### src/rtl/scan_bus_bridge.sv
// Purpose: turns a scan_id toggle plus the quasi-static static_* shadow fields into one bus transaction.
// Latency: toggle edge to bus_req within SYNC_STAGES+3 clk; read ack to static_ready one clk.
// Backpressure: bus_req held until bus_ack or TIMEOUT_CYCLES expire; one extra toggle queues as pending, later ones drop.
// Ports: clk/rst_n; scan_id and static_wen/ren/addr/wdata in; static_rdata/static_ready out;
//        bus_req/bus_we/bus_addr/bus_wdata out, bus_ack/bus_rdata in.
// Option: define SCAN_BRIDGE_STATUS_EN to add bridge_status[7:0] (sticky timeout/illegal/overflow,
//         completed-transaction count) and a bridge-local clear register at 0x00700.
module scan_bus_bridge #(
  parameter int                ADDR_W         = 20,
  parameter int                DATA_W         = 32,
  parameter int                SYNC_STAGES    = 2,
  parameter int                TIMEOUT_CYCLES = 12,
  parameter logic [DATA_W-1:0] TIMEOUT_DATA   = 32'hDEAD_BEEF
) (
  input  logic              clk,
  input  logic              rst_n,
  input  logic              scan_id,
  input  logic              static_wen,
  input  logic              static_ren,
  input  logic [ADDR_W-1:0] static_addr,
  input  logic [DATA_W-1:0] static_wdata,
  output logic [DATA_W-1:0] static_rdata,
  output logic              static_ready,
  output logic              bus_req,
  output logic              bus_we,
  output logic [ADDR_W-1:0] bus_addr,
  output logic [DATA_W-1:0] bus_wdata,
  input  logic              bus_ack,
  input  logic [DATA_W-1:0] bus_rdata
`ifdef SCAN_BRIDGE_STATUS_EN
  ,
  output logic [7:0]        bridge_status
`endif
);

  typedef enum logic [1:0] {IDLE, DECODE, REQ} state_e;

  state_e              state_q, state_d;
  logic [SYNC_STAGES-1:0] sync_q;
  logic                last_q;
  logic                toggle;
  logic                consume;
  logic                pending_q, pending_d;
  logic                wen_q, wen_d, ren_q, ren_d;
  logic [ADDR_W-1:0]   addr_q, addr_d;
  logic [DATA_W-1:0]   wdata_q, wdata_d;
  logic [7:0]          cnt_q, cnt_d;
  logic                req_q, req_d, we_q, we_d;
  logic [ADDR_W-1:0]   bus_addr_q, bus_addr_d;
  logic [DATA_W-1:0]   bus_wdata_q, bus_wdata_d;
  logic [DATA_W-1:0]   rdata_q, rdata_d;
  logic                ready_q, ready_d;

  // scan_id is fully asynchronous; either edge is one event once it leaves the synchronizer.
  always_ff @(posedge clk or negedge rst_n) begin
    if (!rst_n) begin
      sync_q <= '0;
      last_q <= 1'b0;
    end else begin
      sync_q <= {sync_q[SYNC_STAGES-2:0], scan_id};
      last_q <= sync_q[SYNC_STAGES-1];
    end
  end

  assign toggle = sync_q[SYNC_STAGES-1] ^ last_q;

`ifdef SCAN_BRIDGE_STATUS_EN
  localparam logic [ADDR_W-1:0] STATUS_ADDR = ADDR_W'(20'h00700);
  // A clearing write to the status address is absorbed here and never reaches the bus.
  assign consume = wen_q && !ren_q && (addr_q == STATUS_ADDR) && wdata_q[0];
`else
  assign consume = 1'b0;
`endif

  always_comb begin
    state_d     = state_q;
    pending_d   = pending_q;
    wen_d       = wen_q;
    ren_d       = ren_q;
    addr_d      = addr_q;
    wdata_d     = wdata_q;
    cnt_d       = cnt_q;
    req_d       = req_q;
    we_d        = we_q;
    bus_addr_d  = bus_addr_q;
    bus_wdata_d = bus_wdata_q;
    rdata_d     = rdata_q;
    ready_d     = ready_q;

    // One-deep queue for toggles that arrive while a transaction is in flight.
    if (toggle && (state_q != IDLE) && !pending_q)
      pending_d = 1'b1;

    case (state_q)
      IDLE: begin
        if (toggle || pending_q) begin
          // A fresh toggle landing on the cycle a pending one is serviced stays queued.
          pending_d = pending_q && toggle;
          wen_d     = static_wen;
          ren_d     = static_ren;
          addr_d    = static_addr;
          wdata_d   = static_wdata;
          state_d   = DECODE;
        end
      end
      DECODE: begin
        state_d = IDLE;
        if ((wen_q ^ ren_q) && !consume) begin
          state_d     = REQ;
          req_d       = 1'b1;
          we_d        = wen_q;
          bus_addr_d  = addr_q;
          bus_wdata_d = wdata_q;
          cnt_d       = 8'(TIMEOUT_CYCLES);
          if (ren_q)
            ready_d = 1'b0;
        end
      end
      REQ: begin
        if (bus_ack) begin
          req_d   = 1'b0;
          state_d = IDLE;
          if (!we_q) begin
            rdata_d = bus_rdata;
            ready_d = 1'b1;
          end
        end else if (cnt_q == 8'd1) begin
          // Last allowed cycle without an ack: abandon and report the timeout pattern.
          req_d   = 1'b0;
          rdata_d = TIMEOUT_DATA;
          ready_d = 1'b1;
          state_d = IDLE;
        end else begin
          cnt_d = cnt_q - 8'd1;
        end
      end
      default: state_d = IDLE;
    endcase
  end

  always_ff @(posedge clk or negedge rst_n) begin
    if (!rst_n) begin
      state_q     <= IDLE;
      pending_q   <= 1'b0;
      wen_q       <= 1'b0;
      ren_q       <= 1'b0;
      addr_q      <= '0;
      wdata_q     <= '0;
      cnt_q       <= '0;
      req_q       <= 1'b0;
      we_q        <= 1'b0;
      bus_addr_q  <= '0;
      bus_wdata_q <= '0;
      rdata_q     <= '0;
      ready_q     <= 1'b0;
    end else begin
      state_q     <= state_d;
      pending_q   <= pending_d;
      wen_q       <= wen_d;
      ren_q       <= ren_d;
      addr_q      <= addr_d;
      wdata_q     <= wdata_d;
      cnt_q       <= cnt_d;
      req_q       <= req_d;
      we_q        <= we_d;
      bus_addr_q  <= bus_addr_d;
      bus_wdata_q <= bus_wdata_d;
      rdata_q     <= rdata_d;
      ready_q     <= ready_d;
    end
  end

  assign bus_req      = req_q;
  assign bus_we       = we_q;
  assign bus_addr     = bus_addr_q;
  assign bus_wdata    = bus_wdata_q;
  assign static_rdata = rdata_q;
  assign static_ready = ready_q;

`ifdef SCAN_BRIDGE_STATUS_EN
  logic [2:0] sticky_q;
  logic [4:0] done_cnt_q;
  logic       ev_timeout, ev_illegal, ev_overflow, ev_done, ev_clear;

  assign ev_timeout  = (state_q == REQ) && !bus_ack && (cnt_q == 8'd1);
  assign ev_done     = (state_q == REQ) && bus_ack;
  assign ev_illegal  = (state_q == DECODE) && wen_q && ren_q;
  assign ev_clear    = (state_q == DECODE) && consume;
  assign ev_overflow = toggle && (state_q != IDLE) && pending_q;

  always_ff @(posedge clk or negedge rst_n) begin
    if (!rst_n) begin
      sticky_q   <= '0;
      done_cnt_q <= '0;
    end else begin
      sticky_q <= (ev_clear ? 3'b000 : sticky_q) | {ev_overflow, ev_illegal, ev_timeout};
      if (ev_done)
        done_cnt_q <= done_cnt_q + 5'd1;
    end
  end

  assign bridge_status = {done_cnt_q, sticky_q};
`endif

endmodule

### config.mk
export PLATFORM = ihp-sg13g2
export DESIGN_NAME = scan_bus_bridge
export DESIGN_NICKNAME = d
export VERILOG_FILES = /design/src/rtl/scan_bus_bridge.sv
export SDC_FILE = /design/constraint.sdc
export NUM_CORES = 1
export LEC_CHECK = 0
export BUFFER_PORTS_ARGS = -buffer_cell sg13g2_buf_2
export CORE_MARGIN = 24
export CORE_UTILIZATION = 47
export CTS_BUF_LIST = sg13g2_buf_16
export CTS_CLUSTER_DIAMETER = 150
export DETAILED_ROUTE_END_ITERATION = 12
export PLACE_DENSITY_LB_ADDON = 0.12
export SYNTH_ARGS = -nofsm -noshare
export SYNTH_HDL_FRONTEND = slang
export SYNTH_SLANG_ARGS = --single-unit
### constraint.sdc
create_clock -name clk -period 1.07 [get_ports clk]
set_input_delay 0.214 -clock clk [delete_from_list [all_inputs] [get_ports clk]]
set_output_delay 0.214 -clock clk [all_outputs]
set_load 0.05 [all_outputs]
==> results of run 1 <==
## state kept, by name, indices dropped and copies added (netlist names)
name          flops
bus_wdata        32
state_q           2
bus_we            1
static_rdata     32
bus_addr         20
ren_q             1
sync_q            2
wdata_q          32
addr_q           20
pending_q         1
cnt_q             8
static_ready      1
wen_q             1
bus_req           1
last_q            1
## cells by family after synthesis
kind of cell / after synthesis / synth area share [%]
muxes: 108 / 17.59
xor gates and xnor gates: 3 / 0.3909
buffers and inverters: 86 / 5.831
and+or+nand+nor: 39 / 3.290
DFF: 155 / 68.17
AOI/OAI and AO/OA: 51 / 4.732
## cell type report
type / count / share of cell area, %
Sequential cell: 155 / 48.38
Multi-Input combinational cell: 201 / 18.58
Timing Repair Buffer: 268 / 16.42
Clock buffer: 49 / 14.16
Inverter: 66 / 2.288
Clock inverter: 5 / 0.1733
## how the worst max path moves through the flow
stage                     cells past startpoint  slack [ns]                            to                    from
after global routing                          5       -0.04  static_rdata[12]$_DFFE_PN0P_    cnt_q[4]$_DFFE_PN0P_
after global placement                        5       -0.01        wdata_q[4]$_DFFE_PN0P_     sync_q[1]$_DFF_PN0_
final                                         6        0.02      bus_wdata[9]$_DFFE_PN0P_  state_q[0]$_DFFE_PN0P_
after floorplan                               6        0.01  static_rdata[10]$_DFFE_PN0P_    cnt_q[3]$_DFFE_PN0P_
after detailed placement                      5       -0.04  static_rdata[31]$_DFFE_PN0P_    cnt_q[3]$_DFFE_PN0P_
after CTS                                     5      -0.002        wdata_q[7]$_DFFE_PN0P_     sync_q[1]$_DFF_PN0_
## placed cells by master (no fill, tap or decap), types with 2 or more instances in the layout
cell | netlist | routed
o21ai_1 | 18 | 18
buf_8 | 1 | 6
a21oi_1 | 4 | 4
a22oi_1 | 24 | 24
buf_1 | 3 | 49
nor3_1 | 2 | 2
dfrbpq_2 | 0 | 2
a21o_1 | 3 | 2
nand2b_1 | 3 | 2
buf_2 | 9 | 197
dfrbpq_1 | 155 | 153
buf_4 | 5 | 14
inv_1 | 66 | 71
nor2b_1 | 2 | 2
mux2_1 | 108 | 108
nor4_2 | 2 | 3
nand3_1 | 2 | 2
xor2_1 | 3 | 3
nand2_1 | 13 | 13
buf_16 | 2 | 51
nor2_1 | 7 | 7
## metrics by stage
step | instance area, um2 | hold slack (ns) | TNS [ns]
4_1_cts | 15460 | 0.01116 | -0.002738
3_3_place_gp | 13190 | 0.1847 | -0.1055
6_report | 15700 | 0.03316 | 0
3_5_place_dp | 13190 | 0.1842 | -0.7412
2_1_floorplan | 11140 | 0.1836 | 0
5_1_grt | 15700 | 0.006611 | -0.4120
## timing repair
action,CTS,global route
resized for setup,2,22
setup buffers,2,13
endpoints found under the setup margin,28,104
pin swaps,1,8
## per-layer routing
layer	track usage, %	vias to the layer above	part of all wire [%]
Metal1	-	2223	-
Metal2	17.06	1899	51
Metal3	12.81	27	48
Metal4	0.01062	2	0.66
Metal5	0	-	0.0089
## report_power, final
part / total, W / switching (W) / internal, W
logic: 0.00849 / 0.00474 / 0.00374
registers: 0.0126 / 0.000923 / 0.0117
clock network: 0.00894 / 0.00230 / 0.00664
total: 0.0300 / 0.00797 / 0.0221
==> flow_summary.ini, run 1 <==
[status]
status = finished, violations left
violations = max-fanout violations

[synth]
synth_fp_nets = 532
synth_top_area_cell = dfrbpq_1
yosysTopAreaCellShare_pct = 68.17
synthCells = 442
synth_common_cells = dfrbpq_1 (155), mux2_1 (108), inv_1 (66)
synth-seq-cells = 155
ys_warn_count = 1
synth_area_leaders = dfrbpq_1 (68%), mux2_1 (18%), inv_1 (3.2%), a22oi_1 (2.3%), o21ai_1 (1.5%)
syn_area_um2 = 11140
ys.flop_type = dfrbpq_1
synth.avg_cell_area_um2 = 25.20
seq_area_frac_synth_pct = 68.17
synth.most_common_cell = dfrbpq_1
yosysUniqueCellTypes = 30

[sta]
fanout_violations = 1
fin_ws_ns = 0.02395
slew_headroom_pct = 91.47
tightest_slew_ns = 0.2139
period_needed_ns = 1.046
hold_viol_final = 0
clock.fmax_ghz = 0.9560
setup_viol_count_final = 0
skew_ns = 0.004571
slew_violations = 0
period_share_pct = 97.76
rsz0062_at_grt = yes

[floorplan]
fp.dieH_um = 202.0
initial_core_util_pct = 47.97
rows = 40
pin_count = 177
dieArea_um2 = 40790
core_um2 = 23220
n_tap_cell = 0
die_w_um = 202.0

[setup_path]
end_kind = flip-flop
cp_max_fo = 7
cp_slowest_cell = dfrbpq_1
rr_endpoint = bus_wdata[9]$_DFFE_PN0P_
rr_worst_depth = 6
worstSetupPathType = reg -> reg
r2r_slack_ns = 0.02
worst-path-buf-inv = 3
crit_family = buffers and inverters
crit_arrival_ns = 1.21
max_stage_delay_ns = 0.20
cp-start-kind = flip-flop
timing.rr.start = state_q[0]$_DFFE_PN0P_
cp_cell_sequence = buf_1 -> nor2b_1 -> nand2_1 -> buf_2 -> buf_2 -> mux2_1
crit_top_cell = buf_2
cp.required_ns = 1.23

[clock_network]
cts_sinks = 155
clockRootBuffer = buf_16
clkLatencyLatePin_ns = 0.28
ctsHoldBuffers = 0
cts_tree = done
cts_buffers = 49
htreeDepth = 5
clock_path_buffers = 3
clk_pin_slew_ns = 0.02

[cells_and_area]
n_fill_cell = 1007
drive_gt1_share_pct = 37.63
finish.utilization_pct = 67.61
num_antenna_cells = 0
multi_input_area_um2 = 2918
area_delta_synth_final_pct = 40.94
register_area_um2 = 7597
finalNonFillerCells = 744
finalNetCount = 831

[placed_design]
port_buffers = 176
dpl.hpwl_um = 17180
gp_congestion = 0.5935
pre_cts_ws_ns = -0.04049
dp.cells = 675

[global_routing]
grt_max_degree = 17
grt_pass1_wl_um = 33800
antenna_found_initial = 0
overflow = 0
grt_pass1_vias = 4642
grt_use_total_pct = 7.368

[drt]
vias = 4151
routed_wl_um = 22580
ant_nets = 0
wl_metal4_um = 150
wl_metal2_um = 11560
dr.pass1.iters = 4
wl_metal3_um = 10860
drt_iter0_drc = 143
viasPerCell = 5.579
drc_errors = 0
wl_per_cell_um = 30.35

[run]
cap_violations = 0

[power_and_ir_drop]
ir_drop_mv = 25.13
p_leak_nw = 631.4
powerDensity_nw_per_um2 = 1913
p_total_w = 0.03004

[min_path]
worstHoldStart = scan_id
hold_end = sync_q[0]$_DFF_PN0_
min_path_type = in -> reg
min_path_cells = 1
Note: power is estimated with default switching activity, not from simulation.
==> inputs of run 2 (changes only) <==
- CTS_BUF_LIST: sg13g2_buf_16 -> sg13g2_buf_4 sg13g2_buf_8 sg13g2_buf_16
==> run 2 against run 1 <==
Effect of this change: the run still ends with max-fanout violations unresolved; highest routed layer is now Metal4; combinational power about the same; worst hold slack got worse by 0.0040 ns; cell area decreased by 3.6%.
==> flow_summary.ini, run 2 (synthesized netlist as in run 1, its figures left out) <==
[sta]
period_needed_ns = 1.035
clock.fmax_ghz = 0.9664
setup_tns_ns = 0
tightest_slew_ns = 0.2218
fin_ws_ns = 0.03528
rsz0062_at_grt = yes
period_share_pct = 96.70
hold_viol_final = 0
slew_headroom_pct = 91.15
slew_violations = 0
fanout_violations = 1
setup_viol_count_final = 0
skew_ns = 0.007974

[power_and_ir_drop]
power.share.sequential_pct = 45.9
ir_drop_mv = 16.00
p_sw_w = 0.007597
power_frac_clock_pct = 23.1
p_leak_nw = 646.5
powerDensity_nw_per_um2 = 1816
pwr-share-comb_pct = 31.0
switching_share_pct = 27.64
p_int_w = 0.01989

[floorplan]
core_um2 = 23220
initial_core_util_pct = 47.97
die_w_um = 202.0
pin_count = 177
n_tap_cell = 0
dieArea_um2 = 40790
rows = 40
fp.dieH_um = 202.0

[cells_and_area]
num_antenna_cells = 0
drive_gt1_share_pct = 37.10
finalNetCount = 839
final_common_cell = buf_2
finalNonFillerCells = 752
finish.utilization_pct = 65.19
area_delta_synth_final_pct = 35.90
final_cell_mix = buf_2 (195), dfrbpq_1 (153), mux2_1 (108)

[drt]
viasPerCell = 5.553
dr.pass1.iters = 5
ant_nets = 0
drc_errors = 0
wl_per_cell_um = 30.19
drt_iter0_drc = 135
vias = 4176
routed_wl_um = 22700

[clock_network]
clk_pin_slew_ns = 0.03
htreeDepth = 5
clock_path_buffers = 3
cts_buffers = 49
cts_sinks = 155
cts_tree = done
clkLatencyLatePin_ns = 0.37
clockRootBuffer = buf_8

[setup_path]
cp-start-kind = flip-flop
timing.rr.start = cnt_q[5]$_DFFE_PN0P_
end_kind = flip-flop
cp_max_fo = 8
worstSetupPathType = reg -> reg
critPathLaunch = cnt_q[5]$_DFFE_PN0P_
cp.required_ns = 1.30
crit_arrival_ns = 1.26
rr_worst_depth = 5
rr_endpoint = static_rdata[19]$_DFFE_PN0P_
r2r_slack_ns = 0.04

[global_routing]
grt_pass1_wl_um = 33940
grt_pass1_vias = 4695
grt_max_degree = 17
grt_use_total_pct = 7.356
antenna_found_initial = 0
overflow = 0

[placed_design]
port_buffers = 176
gp_congestion = 0.5935
pre_cts_ws_ns = -0.04049
dp.cells = 675
dpl.hpwl_um = 17180

[min_path]
hold_end = static_rdata[28]$_DFFE_PN0P_
worstHoldStart = bus_rdata[28]
min_path_cells = 3
min_path_type = in -> reg

[run]
cap_violations = 0

[status]
violations = max-fanout violations
status = finished, violations left
[run 2: critical path, cell delays in order, from the launching register on]
cell      delay [ns]
dfrbpq_2        0.18
nor4_2          0.15
nand4_1         0.14
a21o_2          0.22
buf_4           0.11
a22oi_1         0.09
[run 2: through the flow]
stage | hold slack (ns) | instance area (um2) | total power [W]
after floorplan | 0.1836 | 11140 | 0.01829
after CTS | 0.0003121 | 14880 | 0.02744
after global routing | 0.0007409 | 15140 | 0.02860
after detailed placement | 0.1842 | 13190 | 0.02094
final | 0.02911 | 15140 | 0.02749
after global placement | 0.1847 | 13190 | 0.02078
[run 2: how the worst max path moves through the flow]
stage / end
global route: static_rdata[19]$_DFFE_PN0P_
detailed placement: static_rdata[31]$_DFFE_PN0P_
finish: static_rdata[19]$_DFFE_PN0P_
floorplan: static_rdata[10]$_DFFE_PN0P_
global placement: wdata_q[4]$_DFFE_PN0P_
CTS: static_rdata[19]$_DFFE_PN0P_
[run 2: layout make-up]
type | count | area, um2
fillers | 1054 | 8085
flip-flops and latches | 155 | 7597
multi-input cells | 201 | 2921
repair buffers | 276 | 2731
clock buffers | 49 | 1504
inverters | 66 | 359.3
clock inverters | 5 | 27.22
[run 2: per-layer routing]
| metal | vias up | wire, um | global-route usage, % |
|---|---|---|---|
| Metal1 | 2241 | - | - |
| Metal2 | 1918 | 11720 | 17.11 |
| Metal5 | - | 0 | 0 |
| Metal3 | 17 | 10850 | 12.74 |
| Metal4 | 0 | 125 | 0 |
[run 2: power by group through the flow]
| stage | clock network, W | logic [W] | registers [W] |
|---|---|---|---|
| floorplan | 0 | 0.00319 | 0.0151 |
| global placement | 0 | 0.00817 | 0.0126 |
| finish | 0.00636 | 0.00852 | 0.0126 |
| global route | 0.00672 | 0.00904 | 0.0128 |
| detailed placement | 0 | 0.00826 | 0.0127 |
| CTS | 0.00645 | 0.00833 | 0.0127 |
[run 2: what timing repair did]
action | in CTS | in global routing
endpoints found under the hold margin | 8 | 1
pin swaps | 1 | 10
setup buffers | 3 | 11
setup endpoints to repair | 29 | 81
resized for setup | 3 | 18
gates cloned | 0 | 0
hold buffers | 8 | 1
==> inputs of run 3 (changes only) <==
- CORE_UTILIZATION: 47 -> 49
- clock period: 1.07 -> 1 ns (I/O delays scaled with it)
==> run 3 against run 2 <==
Effect of this change: clock skew is 0.0027 ns lower; sequential cell count stayed put; clock-buffer cell count stayed put; maximum frequency is 0.57% higher; critical path depth stayed put; register-to-register slack worse by 0.06 ns; wire length is 5.9% higher; worst hold slack worse by 0.012 ns; largest power group unchanged; the flow finishes with violations (max-fanout violations, negative setup slack).
==> flow_summary.ini, run 3 (synthesized netlist as in run 1, its figures left out) <==
[status]
status = finished, violations left
violations = max-fanout violations, negative setup slack

[floorplan]
pin_count = 177
fp.dieH_um = 198.8
n_tap_cell = 0
initial_core_util_pct = 50.14
core_um2 = 22220
rows = 39
dieArea_um2 = 39520
die_w_um = 198.8

[setup_path]
worstSetupPathType = reg -> reg
max_stage_delay_ns = 0.22
cp-start-kind = flip-flop
worst-path-buf-inv = 1
cp_slowest_cell = a21o_2
crit_arrival_ns = 1.26
cp_max_fo = 6
crit_family = compound AO/OA/AOI/OAI gates
cp_cell_sequence = nor4_2 -> nand4_1 -> a21o_2 -> buf_1 -> a22oi_1
cp.required_ns = 1.23
end_kind = flip-flop

[clock_network]
cts_buffers = 49
clockRootBuffer = buf_8
clkLatencyLatePin_ns = 0.37
cts_sinks = 155
cts_tree = done
clk_pin_slew_ns = 0.03
htreeDepth = 5
clock_path_buffers = 3

[sta]
fanout_violations = 1
hold_viol_final = 0
period_share_pct = 102.9
rsz0062_at_grt = yes
clock.fmax_ghz = 0.9719
setup_tns_ns = -0.2628
slew_violations = 0
fin_ws_ns = -0.02888
setup_viol_count_final = 19
tightest_slew_ns = 0.1764
slew_headroom_pct = 92.96
period_needed_ns = 1.029
skew_ns = 0.005249

[power_and_ir_drop]
powerDensity_nw_per_um2 = 1863
p_leak_nw = 546.7
ir_drop_mv = 32.10

[drt]
drc_errors = 0
ant_nets = 0
routed_wl_um = 24040
vias = 4443
dr.pass1.iters = 4
drt_iter0_drc = 190
viasPerCell = 5.561
wl_per_cell_um = 30.09

[cells_and_area]
finish.utilization_pct = 73.17
num_antenna_cells = 0
final_cell_mix = buf_2 (194), dfrbpq_1 (151), mux2_1 (108)
final_common_cell = buf_2
finalNetCount = 886
drive_gt1_share_pct = 38.17
area_delta_synth_final_pct = 45.94

[global_routing]
antenna_found_initial = 0
grt_use_total_pct = 7.896
grt_pass1_vias = 4933
grt_max_degree = 17
overflow = 0
grt_pass1_wl_um = 34710

[placed_design]
gp_congestion = 0.6080
pre_cts_ws_ns = -0.08009
port_buffers = 176
dpl.hpwl_um = 17360

[run]
cap_violations = 0

[min_path]
min_path_type = in -> reg
==> run 3: changes by cell type in the layout (fill, tap and decap cells not counted), moves of 2 or more <==
cell           before  now
buf_8              40   59
nand2_2             0    9
buf_16             18   23
dfrbpq_2            2    4
dfrbpq_1          153  151
buf_4              14    4
dlygate4sd3_1       9   43
nand2_1            13    4
==> run 3: worst register-to-register path, stage delays in order (launching register included) <==
cell,delay [ns]
dfrbpq_1,0.18
nor4_2,0.16
nand4_1,0.14
a21o_2,0.22
buf_1,0.11
a22oi_1,0.09
==> run 3: path summary, 6_finish.rpt <==
kind                            slack (ns)                           end                  from  cells past startpoint
worst max-delay path                 -0.03  static_rdata[25]$_DFFE_PN0P_  cnt_q[6]$_DFFE_PN0P_                      5
worst min-delay path                  0.02  static_rdata[16]$_DFFE_PN0P_         bus_rdata[16]                      3
worst max register to register       -0.03  static_rdata[25]$_DFFE_PN0P_  cnt_q[6]$_DFFE_PN0P_                      5
worst min register to register        0.20           sync_q[1]$_DFF_PN0_   sync_q[0]$_DFF_PN0_                      0
max in group asynchronous             0.51       wdata_q[31]$_DFFE_PN0P_                 rst_n                      3
min in group asynchronous             0.11       wdata_q[11]$_DFFE_PN0P_                 rst_n                      1
==> run 3: power breakdown <==
part | switching, W | total, W | internal, W
registers | 0.00104 | 0.0135 | 0.0125
logic | 0.00528 | 0.00995 | 0.00467
clock network | 0.00205 | 0.00680 | 0.00475
==> run 3: timing repair <==
action                                  CTS  global route
gates resized for setup                  26            38
pin swaps                                18            22
setup buffers                             9            11
hold endpoints to repair                 27            16
endpoints found under the setup margin  111           128
hold buffers                             27            16
gates cloned                              0             0
==> run 3: per-layer routing <==
| layer | track usage (%) | wire length, um | vias up |
|---|---|---|---|
| Metal3 | 13.83 | 11510 | 48 |
| Metal1 | - | - | 2335 |
| Metal2 | 18.17 | 12270 | 2060 |
| Metal4 | 0 | 252 | 0 |
| Metal5 | 0 | 0 | - |
==> run 3: area by class of cell <==
type | count | area (um2)
fillers | 862 | 5960
multi-input cells | 201 | 2961
flip-flops and latches | 155 | 7601
clock inverters | 5 | 27.22
clock buffers | 49 | 1504
inverters | 66 | 359.3
repair buffers | 323 | 3807
==> run 3: metrics by stage <==
| step | std cells | total power, W | hold slack [ns] | area (um2) |
|---|---|---|---|---|
| 2_1_floorplan | 442 | 0.01959 | 0.1836 | 11160 |
| 3_3_place_gp | 685 | 0.02239 | 0.1875 | 13410 |
| 3_5_place_dp | 685 | 0.02260 | 0.1879 | 13410 |
| 4_1_cts | 775 | 0.02997 | 0.000002165 | 15680 |
| 5_1_grt | 799 | 0.03146 | 0.0004603 | 16260 |
| 6_report | 799 | 0.03030 | 0.01693 | 16260 |
